$ cat src/rtl/muldiv_seq.sv
// Sequential shift-add multiplier / restoring divider sharing one accumulator and adder.
// Optional `MULDIV_SIGNED_EN adds signed_op for two's-complement operands (sign fixed at DONE load).
module muldiv_seq #(
    parameter int unsigned WIDTH = 4
) (
    input  logic             clk,
    input  logic             rst_n,
    input  logic             start,
    input  logic             op,
`ifdef MULDIV_SIGNED_EN
    input  logic             signed_op,
`endif
    input  logic [WIDTH-1:0] a,
    input  logic [WIDTH-1:0] b,
    output logic             busy,
    output logic             done,
    output logic [WIDTH-1:0] result_hi,
    output logic [WIDTH-1:0] result_lo,
    output logic             div_by_zero
);

    localparam int unsigned CNT_W = $clog2(WIDTH + 1);

    typedef enum logic [1:0] {S_IDLE, S_RUN, S_DONE} state_t;

    state_t           state_q, state_d;
    logic [CNT_W-1:0] cnt_q, cnt_d;
    logic             op_q, op_d;
    logic             dbz_q, dbz_d;
    logic [WIDTH-1:0] opnd_q, opnd_d;
    logic [WIDTH-1:0] hi_q, hi_d, lo_q, lo_d;
    logic [WIDTH-1:0] res_hi_q, res_hi_d, res_lo_q, res_lo_d;

    logic [WIDTH-1:0] a_mag, b_mag;
    logic [WIDTH:0]   rsh, lhs, rhs;
    logic [WIDTH+1:0] sum;
    logic             no_borrow;
    logic [WIDTH-1:0] step_hi, step_lo;
    logic [WIDTH-1:0] fin_hi, fin_lo;

`ifdef MULDIV_SIGNED_EN
    logic             sa, sb;
    logic             negp_q, negp_d, negr_q, negr_d;
    logic [2*WIDTH-1:0] prod_mag;

    assign sa    = signed_op & a[WIDTH-1];
    assign sb    = signed_op & b[WIDTH-1];
    assign a_mag = sa ? (~a + 1'b1) : a;
    assign b_mag = sb ? (~b + 1'b1) : b;
`else
    assign a_mag = a;
    assign b_mag = b;
`endif

    // One adder: multiply adds the gated operand, divide adds ~b + 1 so the carry-out is "no borrow".
    assign rsh       = {hi_q, lo_q[WIDTH-1]};
    assign lhs       = op_q ? rsh : {1'b0, hi_q};
    assign rhs       = op_q ? ~{1'b0, opnd_q} : (lo_q[0] ? {1'b0, opnd_q} : '0);
    assign sum       = {1'b0, lhs} + {1'b0, rhs} + {{(WIDTH + 1){1'b0}}, op_q};
    assign no_borrow = sum[WIDTH+1];

    always_comb begin
        if (op_q) begin
            step_hi = no_borrow ? sum[WIDTH-1:0] : rsh[WIDTH-1:0];
            step_lo = {lo_q[WIDTH-2:0], no_borrow};
        end else begin
            step_hi = sum[WIDTH:1];
            step_lo = {sum[0], lo_q[WIDTH-1:1]};
        end
    end

`ifdef MULDIV_SIGNED_EN
    assign prod_mag = {step_hi, step_lo};
    always_comb begin
        fin_hi = step_hi;
        fin_lo = step_lo;
        if (op_q) begin
            if (negp_q) fin_lo = ~step_lo + 1'b1;
            if (negr_q) fin_hi = ~step_hi + 1'b1;
        end else if (negp_q) begin
            {fin_hi, fin_lo} = ~prod_mag + 1'b1;
        end
    end
`else
    assign fin_hi = step_hi;
    assign fin_lo = step_lo;
`endif

    always_comb begin
        state_d  = state_q;
        cnt_d    = cnt_q;
        op_d     = op_q;
        dbz_d    = dbz_q;
        opnd_d   = opnd_q;
        hi_d     = hi_q;
        lo_d     = lo_q;
        res_hi_d = res_hi_q;
        res_lo_d = res_lo_q;
`ifdef MULDIV_SIGNED_EN
        negp_d   = negp_q;
        negr_d   = negr_q;
`endif
        unique case (state_q)
            S_IDLE: begin
                if (start) begin
                    op_d  = op;
                    dbz_d = 1'b0;
                    cnt_d = '0;
`ifdef MULDIV_SIGNED_EN
                    negp_d = sa ^ sb;
                    negr_d = sa;
`endif
                    if (op && (b == '0)) begin
                        state_d  = S_DONE;
                        res_lo_d = '1;
                        res_hi_d = a;
                        dbz_d    = 1'b1;
                    end else begin
                        state_d = S_RUN;
                        opnd_d  = op ? b_mag : a_mag;
                        hi_d    = '0;
                        lo_d    = op ? a_mag : b_mag;
                    end
                end
            end
            S_RUN: begin
                hi_d  = step_hi;
                lo_d  = step_lo;
                cnt_d = cnt_q + 1'b1;
                if (cnt_q == CNT_W'(WIDTH - 1)) begin
                    state_d  = S_DONE;
                    res_hi_d = fin_hi;
                    res_lo_d = fin_lo;
                end
            end
            S_DONE:  state_d = S_IDLE;
            default: state_d = S_IDLE;
        endcase
    end

    always_ff @(posedge clk or negedge rst_n) begin
        if (!rst_n) begin
            state_q  <= S_IDLE;
            cnt_q    <= '0;
            op_q     <= 1'b0;
            dbz_q    <= 1'b0;
            opnd_q   <= '0;
            hi_q     <= '0;
            lo_q     <= '0;
            res_hi_q <= '0;
            res_lo_q <= '0;
`ifdef MULDIV_SIGNED_EN
            negp_q   <= 1'b0;
            negr_q   <= 1'b0;
`endif
        end else begin
            state_q  <= state_d;
            cnt_q    <= cnt_d;
            op_q     <= op_d;
            dbz_q    <= dbz_d;
            opnd_q   <= opnd_d;
            hi_q     <= hi_d;
            lo_q     <= lo_d;
            res_hi_q <= res_hi_d;
            res_lo_q <= res_lo_d;
`ifdef MULDIV_SIGNED_EN
            negp_q   <= negp_d;
            negr_q   <= negr_d;
`endif
        end
    end

    assign busy        = (state_q != S_IDLE);
    assign done        = (state_q == S_DONE);
    assign result_hi   = res_hi_q;
    assign result_lo   = res_lo_q;
    assign div_by_zero = dbz_q;

endmodule
$ cat config.mk
export PLATFORM = ihp-sg13g2
export DESIGN_NAME = muldiv_seq
export DESIGN_NICKNAME = d
export VERILOG_FILES = /design/src/rtl/muldiv_seq.sv
export SDC_FILE = /design/constraint.sdc
export NUM_CORES = 1
export LEC_CHECK = 0
export ABC_AREA = 0
export BUFFER_PORTS_ARGS = -buffer_cell sg13g2_buf_2
export CORE_UTILIZATION = 50
export CTS_BUF_LIST = sg13g2_buf_8
export DETAILED_ROUTE_END_ITERATION = 6
export PLACE_DENSITY = 0.75
export SLEW_MARGIN = 20
export SYNTH_ARGS = -nofsm -noshare
export SYNTH_HDL_FRONTEND = slang
export SYNTH_SLANG_ARGS = --single-unit
$ cat constraint.sdc
create_clock -name clk -period 2.92 [get_ports clk]
set_input_delay 0.584 -clock clk [delete_from_list [all_inputs] [get_ports clk]]
set_output_delay 0.584 -clock clk [all_outputs]
set_load 0.02 [all_outputs]
==> results.json, run 1 <==
{
  "gp_congestion": 0.478,
  "cts_tree": "built",
  "cts_root_buf": "buf_8",
  "grt-ovfl-total": 0,
  "cts_hold_buf": 0,
  "synth_area_leader_cell": "dfrbpq_1",
  "final_hold_viol_count": 0,
  "die_w_um": 114,
  "synth.ff_latch_count": 27,
  "grt_pass1_vias": 1580,
  "status": "completed",
  "tns_ns": 0,
  "crit_type": "in -> reg",
  "r2r-start": "lo_q[0]$_DFFE_PN0P_",
  "power_density_nw_per_um2": 545,
  "synth_cell_types": 29,
  "tightest_slew_ns": 0.243,
  "path_max_fanout": 8,
  "clk_latency_ns": 0.14,
  "hold_class": "reg -> reg",
  "grt_usage_pct": 6.54,
  "synth_area_leaders": "dfrbpq_1, a21oi_1, o21ai_1",
  "hp-start": "result_hi[3]$_DFFE_PN0P_",
  "period_minus_slack_ns": 1.61,
  "dpl-instance-area_um2": 3320,
  "cts_setup_buffers": 0,
  "core.rowCount": 20,
  "drtAntennaViolNets": 0,
  "grt_max_degree": 9,
  "die_y_um": 114,
  "ys_warn_count": 1,
  "hold_ws_ns": 0.297,
  "io_buffer_count": 22,
  "antennaDiodeCount": 0,
  "hpwl_um": 4480,
  "coreArea_um2": 5910,
  "cp.arrival_ns": 1.63,
  "drv_fanout": 0,
  "slew_headroom_pct": 90.3,
  "synthToLayoutAreaGrowth_pct": 10.9,
  "final_cell_area_um2": 3450,
  "n_tap_cell": 0,
  "wirelength_um": 5660,
  "clock.fmax_mhz": 622,
  "grt_antenna_before_repair": 0,
  "max_stage_delay_ns": 0.21,
  "max-clock-path-buffers": 2,
  "final_core_util_pct": 58.3,
  "clock_skew_ns": 0.00328,
  "irDropWorstVdd_mv": 3.14,
  "worstSetupStartpoint": "b[2]",
  "slew_violations": 0,
  "htreeDepth": 2,
  "p_leak_uw": 0.170,
  "dr.first_iter.drc_count": 91,
  "synth_top_flop_cell": "dfrbpq_1",
  "fin_crit_sh_pct": 55.0,
  "dieArea_um2": 13000,
  "crit_family": "simple AND/OR/NAND/NOR gates",
  "crit_cells": 9,
  "path_buf_inv": 3,
  "cp-start-kind": "input pin",
  "drc_errors": 0,
  "start_util_pct": 52.5,
  "setup_ws_ns": 1.31,
  "endpoint": "result_lo[2]$_DFFE_PN0P_",
  "cts_made_buffers": 5,
  "drt_pass1_iterations": 4,
  "cts.sinks": 27,
  "clkTransAtPathRegs_ns": 0.03,
  "cp.required_ns": 2.94,
  "synthesis.nets": 222,
  "regToRegEndpoint": "result_hi[1]$_DFFE_PN0P_",
  "syn-instance-count": 210,
  "setup_viol": 0,
  "wl_per_cell_um": 23.2,
  "rsz0062_at_grt": "no",
  "dr_total_vias": 1523,
  "yosys.area.top_type_share_pct": 42.6,
  "maxCapViolCount": 0,
  "via_per_inst": 6.24,
  "drive_gt1_share_pct": 13.1,
  "synth_area_um2": 3110,
  "reg2reg_depth": 8,
  "grt_pass1_wl_um": 9340,
  "yosys-top-cells-count": "a21oi_1, dfrbpq_1, nor2_1, o21ai_1, nand2_1",
  "ioPinCount": 23,
  "syn_area_per_cell_um2": 14.8,
  "synth_seq_area_share_pct": 42.6,
  "place_ws_ns": 1.17,
  "cts.repair.resized": 0,
  "final_nets": 257,
  "end_kind": "flip-flop",
  "r2r_slack_ns": 1.34,
  "cp_cell_sequence": "buf_2, nor4_1, and2_1, a22oi_1, or2_1, inv_1, buf_1, nor2_1, a21oi_1",
  "cpMaxStageDelayCell": "or2_1"
}
[through the flow]
stage	power [uW]	std cells
after floorplan	1470	210
after global placement	1650	238
after detailed placement	1660	238
after CTS	1880	244
after global routing	2010	244
final	1880	244
[power breakdown]
group	switching, uW	total, uW	internal, uW
Sequential	102	836	734
Clock	86.9	214	127
Combinational	444	829	385
Total	632	1880	1250
[worst reg2reg max path, stage by stage, from the launching register on]
cell and delay (ns):
dfrbpq_1 0.21, buf_1 0.16, a21o_1 0.14, nand3_1 0.11
a21o_1 0.21, a22oi_1 0.22, mux2_2 0.23, nor2_1 0.10
o21ai_1 0.08
[routing by layer]
metal | part of all wire [%] | wire length, um | track usage (%) | vias up
Metal5 | 0 | 0 | 0 | -
Metal4 | 1.5 | 84 | 0 | 0
Metal3 | 44 | 2480 | 10.0 | 16
Metal2 | 55 | 3100 | 16.9 | 695
Metal1 | - | - | - | 812
[worst min path at each step]
| stage | slack, ns | cells past startpoint | end |
|---|---|---|---|
| after global routing | 0.33 | 2 | result_lo[3]$_DFFE_PN0P_ |
| after CTS | 0.30 | 2 | result_hi[3]$_DFFE_PN0P_ |
| final | 0.30 | 2 | result_hi[3]$_DFFE_PN0P_ |
| after detailed placement | 0.29 | 2 | result_hi[3]$_DFFE_PN0P_ |
| after floorplan | 0.29 | 2 | hi_q[1]$_DFFE_PN0P_ |
| after global placement | 0.29 | 2 | result_hi[0]$_DFFE_PN0P_ |
[cells in the final DEF (no fill, tap or decap)]
cell type and instances:
a21o_1 5, a21oi_1 27, a221oi_1 1, a22oi_1 9, and2_1 7, and3_1 3, and4_2 1, buf_1 16
buf_2 22, buf_8 5, dfrbpq_1 27, inv_1 12, inv_2 1, mux2_1 10, mux2_2 3, nand2_1 13
nand2b_1 9, nand3_1 5, nand3b_1 2, nand4_1 2, nor2_1 22, nor2b_1 9, nor3_1 1, nor4_1 1
o21ai_1 21, or2_1 5, xnor2_1 4, xor2_1 1
[final cells by class]
cell class / count / area (um^2)
flip-flops and latches: 27 / 1320
repair buffers: 38 / 316
multi-input cells: 161 / 1620
clock inverters: 1 / 5.44
clock buffers: 5 / 118
fillers: 336 / 2470
inverters: 12 / 67.1
[flip-flops by register name (all words and copies together), names as in the netlist]
signal,cells
hi_q,4
result_lo,4
state_q,2
result_hi,4
lo_q,4
cnt_q,3
opnd_q,4
op_q,1
div_by_zero,1
[cell families after synthesis]
family                    after synthesis  share of synthesized area [%]
DFF                                    27                           42.6
and+or+nand+nor                        80                           22.3
xor gates and xnor gates                5                           2.34
buffers and inverters                  22                           5.37
muxes                                  13                           7.77
AOI/OAI and AO/OA                      63                           19.7
(Power assumes the default switching activity.)
==> inputs of run 2 (changes only) <==
--- a/config.mk
+++ b/config.mk
@@ -5,12 +5,12 @@
 export SDC_FILE = /design/constraint.sdc
 export NUM_CORES = 1
 export LEC_CHECK = 0
-export ABC_AREA = 0
+export ABC_AREA = 1
 export BUFFER_PORTS_ARGS = -buffer_cell sg13g2_buf_2
 export CORE_UTILIZATION = 50
 export CTS_BUF_LIST = sg13g2_buf_8
 export DETAILED_ROUTE_END_ITERATION = 6
-export PLACE_DENSITY = 0.75
+export PLACE_DENSITY = 0.78
 export SLEW_MARGIN = 20
 export SYNTH_ARGS = -nofsm -noshare
 export SYNTH_HDL_FRONTEND = slang
==> constraint.sdc (replaced) <==
create_clock -name clk -period 1.4 [get_ports clk]
set_input_delay 0.28 -clock clk [delete_from_list [all_inputs] [get_ports clk]]
set_output_delay 0.28 -clock clk [all_outputs]
set_load 0.02 [all_outputs]
==> results.json, run 2 <==
{
  "grt_max_degree": 9,
  "slew_headroom_pct": 88.0,
  "fin_cells": 265,
  "clk_latency_ns": 0.14,
  "hold_end": "div_by_zero$_DFFE_PN0P_",
  "via_per_inst": 5.82,
  "period_minus_slack_ns": 1.44,
  "die_y_um": 112,
  "cts.sinks": 27,
  "status": "finished with violations",
  "maxCapViolCount": 0,
  "die_w_um": 112,
  "yosys.area.top_type_share_pct": 44.1,
  "drv_fanout": 0,
  "place_ws_ns": -0.0430,
  "ys_warn_count": 1,
  "r2r_slack_ns": -0.04,
  "antennaDiodeCount": 0,
  "wl_per_cell_um": 21.5,
  "dieArea_um2": 12600,
  "synth_area_leader_cell": "dfrbpq_1",
  "tightest_slew_ns": 0.302,
  "grt_antenna_before_repair": 0,
  "hp-start": "div_by_zero$_DFFE_PN0P_",
  "holdPathStages": 2,
  "hold_ws_ns": 0.289,
  "final_hold_viol_count": 0,
  "drc_errors": 0,
  "max-clock-path-buffers": 2,
  "cp.arrival_ns": 1.47,
  "slew_violations": 0,
  "syn-instance-count": 212,
  "grt_pass1_vias": 1493,
  "final_cell_mix": "nand2_1, buf_1, inv_1",
  "rsz0062_at_grt": "yes",
  "setup_viol": 9,
  "final_core_util_pct": 59.5,
  "drive_gt1_share_pct": 22.3,
  "dr.first_iter.drc_count": 71,
  "drt_pass1_iterations": 4,
  "worstSetupStartpoint": "op_q$_DFFE_PN0P_",
  "clkTransAtPathRegs_ns": 0.03,
  "setup_ws_ns": -0.0424,
  "synth_area_leaders": "dfrbpq_1, nand2_1, a21oi_1",
  "nFillCells": 336,
  "cp-start-kind": "flip-flop",
  "yosys-top-cells-count": "nand2_1, dfrbpq_1, inv_1, a21oi_1",
  "dp_cells": 250,
  "crit_type": "reg -> reg",
  "reg2reg_depth": 15,
  "start_util_pct": 51.7,
  "violations": "setup timing",
  "end_kind": "flip-flop",
  "cts_root_buf": "buf_8",
  "synth_seq_area_share_pct": 44.1,
  "path_max_fanout": 8,
  "synth_top_flop_cell": "dfrbpq_1",
  "drtAntennaViolNets": 0,
  "fin_crit_sh_pct": 103,
  "regToRegEndpoint": "result_hi[2]$_DFFE_PN0P_",
  "n_tap_cell": 0,
  "grt-ovfl-total": 0,
  "synth_most_common_cell": "nand2_1",
  "hpwl_um": 4350,
  "cts_hold_buf": 0,
  "syn_area_per_cell_um2": 14.1,
  "synthesis.nets": 224,
  "synth_area_um2": 3000,
  "clock_skew_ns": 0.00220,
  "coreArea_um2": 5810,
  "wirelength_um": 5700,
  "htreeDepth": 2,
  "dr_total_vias": 1542,
  "cts_made_buffers": 5,
  "cp.required_ns": 1.43,
  "r2r-start": "op_q$_DFFE_PN0P_",
  "grt_usage_pct": 6.39,
  "core.rowCount": 20,
  "synthToLayoutAreaGrowth_pct": 15.1,
  "hold_class": "reg -> reg",
  "clock.fmax_mhz": 693,
  "ioPinCount": 23,
  "grt_pass1_wl_um": 8940,
  "final_nets": 278,
  "synth.ff_latch_count": 27,
  "synth_cell_types": 24,
  "mostFrequentLayoutCell": "nand2_1",
  "io_buffer_count": 22,
  "gp_congestion": 0.496,
  "cts_tree": "built"
}
run 2: cell types whose count changed in the layout (fill, tap and decap cells not counted), moves of 4 or more:
cell	previous run	this run
mux2_1	10	3
a22oi_1	9	1
buf_1	16	28
nor2b_1	9	2
a21oi_2	0	5
inv_1	12	27
and2_1	7	2
or2_1	5	0
nand2b_1	9	3
nand2_1	13	29
xor2_1	1	5
nand2_2	0	18
run 2: repair_timing:
item                                    in CTS  in global routing
gates resized for setup                      2                 10
pin swaps                                    1                 11
setup buffers                                0                  9
endpoints found under the setup margin       8                 10
run 2: how the worst max path moves through the flow:
| stage | slack [ns] | depth (start not counted) | endpoint |
|---|---|---|---|
| floorplan | 0.01 | 13 | result_lo[0]$_DFFE_PN0P_ |
| global placement | -0.02 | 13 | result_hi[1]$_DFFE_PN0P_ |
| detailed placement | -0.04 | 13 | result_hi[1]$_DFFE_PN0P_ |
| CTS | 0.005 | 15 | result_hi[2]$_DFFE_PN0P_ |
| global route | -0.18 | 14 | result_hi[2]$_DFFE_PN0P_ |
| finish | -0.04 | 15 | result_hi[2]$_DFFE_PN0P_ |
run 2: layout make-up:
| cell class | count | area, um^2 | share of cell area, % |
|---|---|---|---|
| Multi-Input combinational cell | 152 | 1420 | 41.1 |
| Clock inverter | 1 | 5.44 | 0.158 |
| Inverter | 27 | 152 | 4.41 |
| Sequential cell | 27 | 1330 | 38.4 |
| Timing Repair Buffer | 53 | 430 | 12.5 |
| Clock buffer | 5 | 118 | 3.42 |
run 2: routing by layer:
metal | GRT usage (%) | vias up | routed length [um]
Metal5 | 0 | - | 0
Metal4 | 0 | 0 | 259
Metal3 | 9.30 | 43 | 2350
Metal2 | 17.3 | 689 | 3090
Metal1 | - | 810 | -
run 2: metrics by stage:
step,TNS [ns],area [um^2]
3_5_place_dp,-0.281,3220
2_1_floorplan,0,3000
5_1_grt,-1.57,3450
3_3_place_gp,-0.0627,3220
4_1_cts,0,3350
6_report,-0.280,3450
run 2: critical path, cell delays in order (launching register included):
cell	delay (ns)
dfrbpq_2	0.24
nand2_1	0.08
o21ai_1	0.09
nor2_2	0.06
o21ai_1	0.12
nand2_1	0.09
nand2_2	0.05
nand2_2	0.06
nand2_2	0.05
nand2_2	0.05
nand3_1	0.07
buf_2	0.13
nand2_2	0.06
nand2_2	0.04
nand2_2	0.06
a21oi_2	0.06
run 2: cells by family after synthesis:
kind of cell	share of synthesized area [%]
AOI/OAI and AO/OA	18.4
xor gates and xnor gates	2.90
buffers and inverters	9.68
DFF	44.1
muxes	1.81
and+or+nand+nor	23.1
Power of run 2 is not shown: default switching activity piles up to over one toggle a cycle in this logic, so the estimate is an artifact.
==> inputs of run 3 (changes only) <==
--- a/config.mk
+++ b/config.mk
@@ -5,7 +5,6 @@
 export SDC_FILE = /design/constraint.sdc
 export NUM_CORES = 1
 export LEC_CHECK = 0
-export ABC_AREA = 1
 export BUFFER_PORTS_ARGS = -buffer_cell sg13g2_buf_2
 export CORE_UTILIZATION = 50
 export CTS_BUF_LIST = sg13g2_buf_8
==> results.json, run 3 (synthesis results as in run 1) <==
{
  "grt_pass1_vias": 1682,
  "final_nets": 288,
  "clock_skew_ns": 0.00199,
  "drive_gt1_share_pct": 18.9,
  "cp.required_ns": 1.43,
  "irDropWorstVdd_mv": 10.3,
  "start_util_pct": 52.5,
  "finalPower_uw": 4260,
  "p_leak_uw": 0.157,
  "final_hold_viol_count": 0,
  "cts_hold_buf": 0,
  "cts_made_buffers": 5,
  "fin_crit_sh_pct": 97.6,
  "rsz0062_at_grt": "yes",
  "cp-start-kind": "flip-flop",
  "crit_type": "reg -> reg",
  "hold_class": "reg -> reg",
  "drtAntennaViolNets": 0,
  "grt_antenna_before_repair": 0,
  "tightest_slew_ns": 0.202,
  "cpMaxStageDelayCell": "dfrbpq_2",
  "nFillCells": 322,
  "setup_viol": 0,
  "swShare_pct": 33.8,
  "n_tap_cell": 0,
  "pwr-share-seq_pct": 41.2,
  "final_cell_area_um2": 3740,
  "grt-ovfl-total": 0,
  "clk_latency_ns": 0.14,
  "status": "completed",
  "dpl-instance-area_um2": 3440,
  "intPower_uw": 2820,
  "die_w_um": 114,
  "antennaDiodeCount": 0,
  "drc_errors": 0,
  "p_clk_share_pct": 10.4,
  "mostFrequentLayoutCell": "buf_1",
  "cp.arrival_ns": 1.40,
  "hpwl_um": 4580,
  "dp_cells": 252,
  "core.rowCount": 20,
  "max_stage_delay_ns": 0.22,
  "cts_root_buf": "buf_8",
  "drt_pass1_iterations": 4,
  "slew_headroom_pct": 91.9,
  "dr.first_iter.drc_count": 107,
  "switchingPower_uw": 1440,
  "period_minus_slack_ns": 1.37,
  "io_buffer_count": 22,
  "maxCapViolCount": 0,
  "wirelength_um": 6240,
  "gp_congestion": 0.500,
  "cp_cell_sequence": "a21o_1, nand3_1, a21o_2, a22oi_1, buf_2, nand4_1, nand4_1, buf_1, nand2_1",
  "clkTransAtPathRegs_ns": 0.03,
  "comb_power_share_pct": 48.3,
  "power_density_nw_per_um2": 1140,
  "dieArea_um2": 13000,
  "fin_cells": 275,
  "final_core_util_pct": 63.3,
  "slew_violations": 0,
  "die_y_um": 114,
  "max-clock-path-buffers": 2,
  "synthToLayoutAreaGrowth_pct": 20.4,
  "htreeDepth": 2,
  "cts.sinks": 27,
  "cts_tree": "built",
  "clock.fmax_mhz": 732,
  "crit_path_frequent_cell": "nand4_1",
  "via_per_inst": 6.27,
  "ioPinCount": 23,
  "grt_pass1_wl_um": 9710,
  "dr_total_vias": 1723,
  "hold_ws_ns": 0.301,
  "end_kind": "flip-flop",
  "grt_usage_pct": 6.83,
  "final_cell_mix": "buf_1, buf_2, a21oi_1",
  "drv_fanout": 0,
  "wl_per_cell_um": 22.7,
  "path_max_fanout": 7,
  "grt_max_degree": 9,
  "coreArea_um2": 5910
}
[run 3: worst max-delay path: cells and delay by family (launching register included)]
kind                   cells  cell delay [ns]
DFF                        1             0.22
AOI/OAI and AO/OA          3             0.47
and+or+nand+nor            4             0.37
buffers and inverters      2             0.21
[run 3: path summary, 6_finish.rpt]
kind,to,slack [ns],cells after the start,start
hold reg to reg,result_hi[3]$_DFFE_PN0P_,0.30,2,result_hi[3]$_DFFE_PN0P_
setup reg to reg,hi_q[0]$_DFFE_PN0P_,0.03,9,lo_q[0]$_DFFE_PN0P_
min in group asynchronous,cnt_q[0]$_DFFE_PN0P_,0.38,1,rst_n
hold / removal,result_hi[3]$_DFFE_PN0P_,0.30,2,result_hi[3]$_DFFE_PN0P_
max in group asynchronous,result_hi[2]$_DFFE_PN0P_,0.74,2,rst_n
setup / recovery,hi_q[0]$_DFFE_PN0P_,0.03,9,lo_q[0]$_DFFE_PN0P_
[run 3: final cells by class]
| type | count | area (um^2) | area share [%] |
|---|---|---|---|
| Sequential cell | 27 | 1340 | 35.7 |
| Inverter | 12 | 67.1 | 1.79 |
| Timing Repair Buffer | 69 | 582 | 15.6 |
| Clock inverter | 1 | 5.44 | 0.145 |
| Clock buffer | 5 | 118 | 3.15 |
| Multi-Input combinational cell | 161 | 1630 | 43.6 |
[run 3: power groups by stage]
stage / clock [uW] / sequential [uW] / combinational [uW]
global placement: 0 / 1730 / 1770
floorplan: 0 / 1750 / 1310
global route: 476 / 1800 / 2270
CTS: 452 / 1730 / 1830
detailed placement: 0 / 1740 / 1800
finish: 445 / 1760 / 2060
[run 3: what timing repair did]
item                                    CTS  global route
pin swaps                                 1            11
setup buffers                             1            16
gates resized for setup                   1            16
endpoints found under the setup margin    1             9
[run 3: per-layer routing]
layer / GRT usage, % / wire length [um] / up-vias
Metal5: 0 / 0 / -
Metal4: 0.188 / 392 / 0
Metal3: 10.5 / 2680 / 54
Metal2: 17.5 / 3170 / 790
Metal1: - / - / 879
[run 3: stage by stage]
stage | setup slack, ns | TNS, ns
global route | -0.0727 | -0.226
floorplan | 0.124 | 0
global placement | 0.000467 | 0
finish | 0.0331 | 0
CTS | 0.00203 | 0
detailed placement | -0.0187 | -0.0187
